**config.mk**
```make
export PLATFORM = ihp-sg13g2
export DESIGN_NAME = key_conditioner
export DESIGN_NICKNAME = d
export VERILOG_FILES = /design/src/rtl/key_conditioner_pkg.sv /design/src/rtl/key_conditioner_sync_2ff.sv /design/src/rtl/key_conditioner.sv
export SDC_FILE = /design/constraint.sdc
export NUM_CORES = 1
export LEC_CHECK = 0
export ABC_AREA = 1
export ABC_CLOCK_PERIOD_IN_PS = 2700
export BUFFER_PORTS_ARGS = -buffer_cell sg13g2_buf_2
export CAP_MARGIN = 10
export CORE_MARGIN = 20
export CORE_UTILIZATION = 30
export DETAILED_ROUTE_END_ITERATION = 7
export HOLD_SLACK_MARGIN = 0.05
export PLACE_DENSITY = 0.47
export SLEW_MARGIN = 40
export SYNTH_ARGS = -nofsm -noshare
export SYNTH_HDL_FRONTEND = slang
export SYNTH_HIERARCHICAL = 1
export SYNTH_SLANG_ARGS = --single-unit
```
**constraint.sdc**
```tcl
create_clock -name clk_i -period 2.7 [get_ports clk_i]
set_clock_uncertainty 0.05 [all_clocks]
set_input_delay 0.405 -clock clk_i [delete_from_list [all_inputs] [get_ports clk_i]]
set_output_delay 0.405 -clock clk_i [all_outputs]
set_load 0.1 [all_outputs]
```
**src/rtl/key_conditioner_pkg.sv**
```systemverilog
// Shared types and timing constants for the push-button front-end.
// Holds the FSM state encoding, board and simulation timing sets, and a width helper.
package key_conditioner_pkg;

  typedef enum logic [1:0] {
    IDLE     = 2'd0,
    DB_PRESS = 2'd1,
    HELD     = 2'd2,
    DB_REL   = 2'd3
  } key_state_t;

  // 100 MHz board timing: 10 ms debounce, 500 ms hold, 100 ms repeat period
  localparam int DEF_DEB_CYCLES  = 1000000;
  localparam int DEF_HOLD_CYCLES = 50000000;
  localparam int DEF_RPT_CYCLES  = 10000000;

  localparam int SIM_DEB_CYCLES  = 4;
  localparam int SIM_HOLD_CYCLES = 10;
  localparam int SIM_RPT_CYCLES  = 3;

  function automatic int max_int(input int a, input int b);
    return (a > b) ? a : b;
  endfunction

endpackage

```
**src/rtl/key_conditioner_sync_2ff.sv**
```systemverilog
// Generic two-flop synchronizer for asynchronous level inputs (keys, switches).
// Both stages clear on the synchronous reset.
module sync_2ff #(
  parameter int WIDTH = 1
) (
  input  logic             clk_i,
  input  logic             rst_i,
  input  logic [WIDTH-1:0] d_i,
  output logic [WIDTH-1:0] q_o
);

  logic [WIDTH-1:0] r_meta;
  logic [WIDTH-1:0] r_sync;

  always_ff @(posedge clk_i) begin
    if (rst_i) begin
      r_meta <= '0;
      r_sync <= '0;
    end else begin
      r_meta <= d_i;
      r_sync <= r_meta;
    end
  end

  assign q_o = r_sync;

endmodule

```
**src/rtl/key_conditioner.sv**
```systemverilog
// Push-button conditioner: synchronizer, debounce FSM and hold-to-auto-repeat.
// Produces a debounced level plus one-cycle press, release and repeat strobes.
module key_conditioner
  import key_conditioner_pkg::*;
#(
  parameter int DEB_CYCLES  = DEF_DEB_CYCLES,
  parameter int HOLD_CYCLES = DEF_HOLD_CYCLES,
  parameter int RPT_CYCLES  = DEF_RPT_CYCLES,
  parameter int RPT_EN      = 1
) (
  input  logic clk_i,
  input  logic rst_i,
  input  logic btn_i,
  output logic lvl_o,
  output logic ondn_o,
  output logic onup_o,
  output logic rpt_o
);

  localparam int DEB_W = $clog2(DEB_CYCLES + 1);
  localparam logic [DEB_W-1:0] DEB_LAST = DEB_W'(DEB_CYCLES - 1);

  logic       w_btn_s;
  key_state_t r_state;
  logic [DEB_W-1:0] r_deb_cnt;
  logic       r_lvl;
  logic       r_ondn;
  logic       r_onup;

  sync_2ff #(.WIDTH(1)) u_sync (
    .clk_i (clk_i),
    .rst_i (rst_i),
    .d_i   (btn_i),
    .q_o   (w_btn_s)
  );

  always_ff @(posedge clk_i) begin
    if (rst_i) begin
      r_state   <= IDLE;
      r_deb_cnt <= '0;
      r_lvl     <= 1'b0;
      r_ondn    <= 1'b0;
      r_onup    <= 1'b0;
    end else begin
      r_ondn <= 1'b0;
      r_onup <= 1'b0;
      case (r_state)
        IDLE: begin
          if (w_btn_s) begin
            r_state   <= DB_PRESS;
            r_deb_cnt <= '0;
          end
        end
        DB_PRESS: begin
          if (!w_btn_s) begin
            r_state   <= IDLE;
            r_deb_cnt <= '0;
          end else if (r_deb_cnt == DEB_LAST) begin
            r_state   <= HELD;
            r_deb_cnt <= '0;
            r_lvl     <= 1'b1;
            r_ondn    <= 1'b1;
          end else begin
            r_deb_cnt <= r_deb_cnt + DEB_W'(1);
          end
        end
        HELD: begin
          if (!w_btn_s) begin
            r_state   <= DB_REL;
            r_deb_cnt <= '0;
          end
        end
        DB_REL: begin
          if (w_btn_s) begin
            r_state   <= HELD;
            r_deb_cnt <= '0;
          end else if (r_deb_cnt == DEB_LAST) begin
            r_state   <= IDLE;
            r_deb_cnt <= '0;
            r_lvl     <= 1'b0;
            r_onup    <= 1'b1;
          end else begin
            r_deb_cnt <= r_deb_cnt + DEB_W'(1);
          end
        end
        default: begin
          r_state   <= IDLE;
          r_deb_cnt <= '0;
        end
      endcase
    end
  end

  generate
    if (RPT_EN != 0) begin : g_rpt
      localparam int HOLD_W = $clog2(max_int(HOLD_CYCLES, RPT_CYCLES) + 1);
      localparam logic [HOLD_W-1:0] HOLD_LAST = HOLD_W'(HOLD_CYCLES - 1);
      localparam logic [HOLD_W-1:0] RPT_LAST  = HOLD_W'(RPT_CYCLES - 1);

      logic              w_enter_held;
      logic [HOLD_W-1:0] w_limit;
      logic [HOLD_W-1:0] r_hold_cnt;
      logic              r_first;
      logic              r_rpt;

      assign w_enter_held = (r_state == DB_PRESS) && w_btn_s && (r_deb_cnt == DEB_LAST);
      assign w_limit      = r_first ? HOLD_LAST : RPT_LAST;

      // A due pulse on a cycle that is leaving HELD is deferred, not dropped,
      // so rpt_o is never seen in DB_REL and the count never wraps.
      always_ff @(posedge clk_i) begin
        if (rst_i) begin
          r_hold_cnt <= '0;
          r_first    <= 1'b1;
          r_rpt      <= 1'b0;
        end else begin
          r_rpt <= 1'b0;
          if (w_enter_held) begin
            r_hold_cnt <= '0;
            r_first    <= 1'b1;
          end else if (r_state == HELD) begin
            if (r_hold_cnt == w_limit) begin
              if (w_btn_s) begin
                r_rpt      <= 1'b1;
                r_hold_cnt <= '0;
                r_first    <= 1'b0;
              end
            end else begin
              r_hold_cnt <= r_hold_cnt + HOLD_W'(1);
            end
          end
        end
      end

      assign rpt_o = r_rpt;
    end else begin : g_no_rpt
      assign rpt_o = 1'b0;
    end
  endgenerate

  assign lvl_o  = r_lvl;
  assign ondn_o = r_ondn;
  assign onup_o = r_onup;

endmodule

```
==> flow_metrics.py, run 1 <==
metrics = {
    "routing": {
        "vias": 2242,
        "avgViaCountPerCell": 5.34,
        "drc": 0,
        "wl_per_cell_um": 19.2,
        "drtIter0Drc": 80,
        "wl_mm": 8.08,
        "ant_nets": 0,
        "first_pass_iters": 4,
    },
    "power_and_ir_drop": {
        "p_per_area_nw_per_um2": 250,
        "ir_worst_vdd_uv": 2090,
        "p_leak_nw": 665,
    },
    "global_route": {
        "grt_pass1_wl_mm": 13.5,
        "antenna_found_initial": 0,
        "grt_overflow": 0,
        "grt_max_degree": 9,
        "track_usage_pct": 4.11,
        "grt_pass1_vias": 2288,
    },
    "timing": {
        "fmax_mhz": 500,
        "holdWs_ps": 207,
        "tns_ps": 0,
        "drv_slew": 0,
        "worst_pin_slew_ps": 349,
        "setup_viol": 0,
        "period_minus_slack_ps": 2000,
        "setup_ws_ps": 699,
        "rsz0062_at_grt": "no",
        "hold_viol": 0,
        "period_share_pct": 74.1,
        "slew_headroom_pct": 86.1,
        "fanout_violations": 0,
    },
    "worst_setup_path": {
        "crit_fanout": 8,
        "worstPathArrival_ps": 2070,
        "worst_setup_path_end_kind": "flip-flop",
        "cp.required_ps": 2770,
        "rr_endpoint": "g_rpt.r_hold_cnt[18]$_SDFFE_PP0P_",
        "path_class": "flip-flop to flip-flop",
        "reg2reg_slack_ps": 700,
        "critPathLaunchType": "flip-flop",
        "r2r-start": "g_rpt.r_hold_cnt[1]$_SDFFE_PP0P_",
        "rr_worst_depth": 13,
    },
    "synth": {
        "syn_area_per_cell_um2": 14.7,
        "synth-seq-cells": 55,
        "synth.top_cell.area_share_pct": 52.6,
        "synth_warnings": 4,
        "synth_cells": 349,
        "synth_area_leaders": "dfrbpq_1, nor2_1, nand2_1",
        "syn_area_um2": 5120,
        "yosysSeqAreaShare_pct": 52.6,
        "synth_cell_type_count": 25,
        "yosysTopAreaCell": "dfrbpq_1",
    },
    "placement": {
        "place.gp.congestion": 0.465,
        "hpwl_mm": 6.22,
        "io_buffers": 6,
        "place_ws_ps": 695,
    },
    "cells_and_area": {
        "areaGrowthSynthToFinish_pct": 11.5,
        "antennaDiodeCount": 0,
        "nets": 424,
        "layout-drive-gt1-share_pct": 6.43,
    },
    "clock_tree": {
        "clockRootBuffer": "buf_4",
        "clkLatencyLatePin_ps": 240,
        "clock_path_buffers": 2,
        "hold_buffers": 0,
        "tritoncts": "built",
        "cts_setup_buffers": 0,
        "numClockSinks": 55,
        "cts_max_level": 3,
        "cts_buffers": 9,
        "cts.repair.resized": 0,
        "clkTransAtPathRegs_ps": 50,
    },
    "die": {
        "dieWidth_um": 171,
        "num_tap_cells": 0,
        "coreArea_um2": 16200,
        "io_pins": 7,
        "row_count": 33,
        "die_area_um2": 29100,
        "initial_core_util_pct": 31.6,
        "die_height_um": 171,
    },
    "min_path": {
        "hold_depth": 2,
        "hold_end": "u_sync/q_o$_SDFF_PP0_",
        "min-delay-start": "u_sync/r_meta$_SDFF_PP0_",
        "hp-class": "flip-flop to flip-flop",
    },
    "run_status": {
        "status": "finished, final reports clean",
    },
    "flow_run": {
        "cap_violations": 0,
    },
}
-- cell usage after synthesis --
cell	instances
inv_1	52
nor2_2	4
nor2b_1	11
dfrbpq_1	55
nand2_1	45
and3_1	2
xnor2_1	2
nor2_1	46
a221oi_1	7
a21o_1	2
o21ai_1	11
nand4_1	8
nand3_1	19
and2_1	3
inv_2	2
a21oi_1	23
nand2_2	2
nor3_2	4
nand2b_1	7
or2_1	1
nor4_1	7
tiehi	2
a22oi_1	1
buf_1	6
nor3_1	27
-- registers in the layout, indices dropped and copies added (netlist names) --
| name | flops |
|---|---|
| g_rpt.r_first | 1 |
| g_rpt.r_hold_cnt | 26 |
| lvl_o | 1 |
| ondn_o | 1 |
| onup_o | 1 |
| r_deb_cnt | 20 |
| r_state | 2 |
| rpt_o | 1 |
| u_sync/q_o | 1 |
| u_sync/r_meta | 1 |
-- kinds of logic (layout without fill, tap and decap cells) --
logic type      Yosys count  count (layout)  synth area share (%)
buf+inv                  60              78                  6.66
simple gates            186             186                  31.2
compound gates           44              44                  8.71
other cells               2              55                 0.283
flops                    55              55                  52.6
xor+xnor                  2               2                 0.567
-- power breakdown --
| part | total [mW] | internal [mW] | switching (mW) |
|---|---|---|---|
| Clock | 0.301 | 0.124 | 0.176 |
| Combinational | 0.0284 | 0.00474 | 0.0236 |
| Sequential | 1.10 | 1.10 | 0.00104 |
-- cell usage in the layout (no fill, tap or decap), drive strengths merged, types with 8 or more instances in the layout --
| master | netlist | layout |
|---|---|---|
| nand3 | 19 | 19 |
| o21ai | 11 | 11 |
| nor2 | 50 | 50 |
| nor3 | 31 | 31 |
| a21oi | 23 | 23 |
| dfrbpq | 55 | 55 |
| nand4 | 8 | 8 |
| inv | 54 | 55 |
| nand2 | 47 | 47 |
| tiehi | 2 | 55 |
| nor2b | 11 | 11 |
| buf | 6 | 23 |
-- critical path: stages, from the launching register on --
cell	delay, ps
dfrbpq_1	210
nand3_1	110
nor2b_1	90
nand2_1	80
nor2b_1	90
nand2_1	100
nor2_1	120
nand2_1	110
o21ai_1	310
inv_1	250
nand3_1	130
nor2_1	80
xnor2_1	100
nor2_1	50
-- routing by layer --
layer,routed length [um],global-route usage [%],share of wire [%],vias to the layer above
Metal1,-,-,-,1279
Metal5,0,0,0,-
Metal3,3470,6.67,43,10
Metal2,4520,10.2,56,953
Metal4,91,0,1.1,0
-- stage by stage --
step,instance area [um2],cells,power [mW],util [%]
after floorplan,5510,402,1.13,-
after global placement,5580,410,1.14,34.4
after detailed placement,5580,410,1.14,34.4
after CTS,5710,420,1.44,35.2
after global routing,5710,420,1.48,35.2
final,5710,420,1.43,35.2
-- final cells by class --
class / count / area, um2
Tie cell: 55 / 399
Clock buffer: 9 / 131
Sequential cell: 55 / 2690
Timing Repair Buffer: 14 / 112
Fill cell: 1068 / 10500
Multi-Input combinational cell: 232 / 2070
Inverter: 54 / 298
Clock inverter: 1 / 5.44
-- how the worst max path moves through the flow --
stage,cells past startpoint,startpoint,end
6_report,13,g_rpt.r_hold_cnt[1]$_SDFFE_PP0P_,g_rpt.r_hold_cnt[18]$_SDFFE_PP0P_
5_1_grt,13,g_rpt.r_hold_cnt[1]$_SDFFE_PP0P_,g_rpt.r_hold_cnt[18]$_SDFFE_PP0P_
4_1_cts,13,g_rpt.r_hold_cnt[1]$_SDFFE_PP0P_,g_rpt.r_hold_cnt[18]$_SDFFE_PP0P_
3_5_place_dp,13,g_rpt.r_hold_cnt[1]$_SDFFE_PP0P_,g_rpt.r_hold_cnt[18]$_SDFFE_PP0P_
3_3_place_gp,13,g_rpt.r_hold_cnt[1]$_SDFFE_PP0P_,g_rpt.r_hold_cnt[18]$_SDFFE_PP0P_
2_1_floorplan,11,r_deb_cnt[0]$_SDFFE_PP0P_,r_deb_cnt[19]$_SDFFE_PP0P_
(Power assumes the default switching activity.)
==> run 2: changes to the inputs <==
--- a/config.mk
+++ b/config.mk
@@ -6,14 +6,14 @@
 export NUM_CORES = 1
 export LEC_CHECK = 0
 export ABC_AREA = 1
-export ABC_CLOCK_PERIOD_IN_PS = 2700
+export ABC_CLOCK_PERIOD_IN_PS = 1800
 export BUFFER_PORTS_ARGS = -buffer_cell sg13g2_buf_2
 export CAP_MARGIN = 10
 export CORE_MARGIN = 20
 export CORE_UTILIZATION = 30
 export DETAILED_ROUTE_END_ITERATION = 7
 export HOLD_SLACK_MARGIN = 0.05
-export PLACE_DENSITY = 0.47
+export PLACE_DENSITY = 0.49
 export SLEW_MARGIN = 40
 export SYNTH_ARGS = -nofsm -noshare
 export SYNTH_HDL_FRONTEND = slang
==> constraint.sdc (replaced) <==
create_clock -name clk_i -period 1.8 [get_ports clk_i]
set_clock_uncertainty 0.05 [all_clocks]
set_input_delay 0.27 -clock clk_i [delete_from_list [all_inputs] [get_ports clk_i]]
set_output_delay 0.27 -clock clk_i [all_outputs]
set_load 0.1 [all_outputs]
==> flow_metrics.py, run 2 (synthesized netlist as in run 1, its figures left out) <==
metrics = {
    "timing": {
        "setup_ws_ps": 173,
        "hold_viol": 0,
        "period_minus_slack_ps": 1630,
        "fanout_violations": 0,
        "fmax_mhz": 615,
        "worst_pin_slew_ps": 232,
        "holdWs_ps": 119,
        "tns_ps": 0,
        "setup_viol": 0,
        "slew_headroom_pct": 90.7,
        "drv_slew": 0,
        "rsz0062_at_grt": "yes",
        "period_share_pct": 90.4,
    },
    "global_route": {
        "top_usage_layer": "Metal2",
        "gr-usage-metal2_pct": 9.32,
        "grt_pass1_wl_mm": 13.4,
        "track_usage_pct": 4.02,
        "grt_pass1_vias": 2387,
        "gr-usage-metal3_pct": 6.99,
        "grt_overflow": 0,
        "antenna_found_initial": 0,
        "grt_max_degree": 9,
        "metal4_usage_pct": 0,
    },
    "run_status": {
        "status": "finished, final reports clean",
    },
    "routing": {
        "wl_per_cell_um": 18.2,
        "drc": 0,
        "ant_nets": 0,
        "avgViaCountPerCell": 5.37,
        "wl_mm": 7.95,
        "vias": 2350,
        "first_pass_iters": 4,
        "drtIter0Drc": 79,
    },
    "clock_tree": {
        "cts_max_level": 3,
        "cts_buffers": 9,
        "tritoncts": "built",
        "numClockSinks": 55,
        "clockRootBuffer": "buf_4",
        "clkLatencyLatePin_ps": 240,
        "clock_path_buffers": 2,
        "clkTransAtPathRegs_ps": 50,
    },
    "placement": {
        "place_ws_ps": 39.0,
        "hpwl_mm": 6.21,
        "io_buffers": 6,
        "placed_area_um2": 5670,
        "place.gp.congestion": 0.460,
        "dp.cells": 423,
    },
    "cells_and_area": {
        "mostFrequentLayoutCells": "tiehi, dfrbpq_1, inv_1, nor2_1, nand2_1",
        "n_fill_cell": 1074,
        "layout-drive-gt1-share_pct": 10.3,
        "regMostFlops": "g_rpt.r_hold_cnt",
        "largest_reg_flops": 26,
        "layout_commonest_cell": "tiehi",
        "stdcell_count": 438,
        "stdcell_area_um2": 5930,
        "nets": 442,
        "antennaDiodeCount": 0,
        "areaGrowthSynthToFinish_pct": 15.7,
        "fin_util_pct": 36.5,
        "reg.largest.list": "g_rpt.r_hold_cnt: 26 flops, r_deb_cnt: 20 flops, r_state: 2 flops",
    },
    "worst_setup_path": {
        "critPathLaunch": "g_rpt.r_hold_cnt[0]$_SDFFE_PP0P_",
        "path_class": "flip-flop to flip-flop",
        "r2r-start": "g_rpt.r_hold_cnt[0]$_SDFFE_PP0P_",
        "worst_path_max_delay_cell": "dfrbpq_2",
        "worst_setup_path_end_kind": "flip-flop",
        "crit_family": "simple AND/OR/NAND/NOR gates",
        "path_depth": 15,
        "crit_fanout": 4,
        "rr_endpoint": "g_rpt.r_hold_cnt[25]$_SDFFE_PP0P_",
        "worstPathArrival_ps": 1710,
        "cp.required_ps": 1880,
        "crit_end": "g_rpt.r_hold_cnt[25]$_SDFFE_PP0P_",
        "reg2reg_slack_ps": 170,
        "max_stage_delay_ps": 200,
        "path_cells": "nand3_1 > nor2b_1 > nand2_2 > nor2b_2 > nand2_2 > nor2b_2 > inv_2 > nor2_2 > nand2_2 > nor2_2 > nand3_1 > nor2_2 > nand3_1 > o21ai_1 > nor2b_1",
        "rr_worst_depth": 15,
        "critPathBufInv": 1,
        "critPathLaunchType": "flip-flop",
    },
    "die": {
        "coreArea_um2": 16200,
        "num_tap_cells": 0,
        "die_height_um": 171,
        "row_count": 33,
        "die_area_um2": 29100,
        "io_pins": 7,
        "initial_core_util_pct": 31.6,
        "dieWidth_um": 171,
    },
    "power_and_ir_drop": {
        "p_leak_nw": 652,
        "power_mw": 2.14,
        "p_per_area_nw_per_um2": 361,
        "ir_worst_vdd_uv": 7170,
    },
    "min_path": {
        "min-delay-start": "btn_i",
        "hp-class": "primary input to flip-flop",
    },
    "flow_run": {
        "cap_violations": 0,
    },
}
## run 2: changes by cell type in the layout (fill, tap and decap cells not counted), sizes merged
cell and delta:
buf +18
## run 2: routing by layer
metal / up-vias / wire length (um)
Metal1: 1310 / -
Metal2: 1004 / 4050
Metal3: 36 / 3730
Metal4: 0 / 171
Metal5: - / 0
## run 2: tightest hold or removal path, cell delays in order
cell,delay [ps]
buf_2,60
inv_2,30
nor2_2,20
## run 2: worst min path at each step
stage | end | slack (ps) | depth (start not counted)
4_1_cts | u_sync/r_meta$_SDFF_PP0_ | 100 | 3
2_1_floorplan | u_sync/q_o$_SDFF_PP0_ | 190 | 2
3_3_place_gp | u_sync/q_o$_SDFF_PP0_ | 190 | 2
5_1_grt | u_sync/r_meta$_SDFF_PP0_ | 90 | 3
3_5_place_dp | u_sync/q_o$_SDFF_PP0_ | 190 | 2
6_report | u_sync/r_meta$_SDFF_PP0_ | 120 | 3
## run 2: layout make-up
cell class	count	area [um2]	area share, %
timing repair buffer	32	270	4.56
tie	55	399	6.73
sequential	55	2700	45.5
multi-input combinational	232	2120	35.8
clock inverter	1	5.44	0.0918
inverter	54	301	5.08
clock buffer	9	131	2.20
## run 2: power by group
part	switching, mW	internal [mW]	total [mW]
clock	0.258	0.186	0.445
combinational	0.0373	0.0113	0.0486
sequential	0.00153	1.64	1.65
## run 2: repair_timing
action                     in CTS  in global routing
setup buffers                   0                  5
gates resized for setup         0                 19
hold buffers                    0                  0
setup endpoints to repair       0                 29
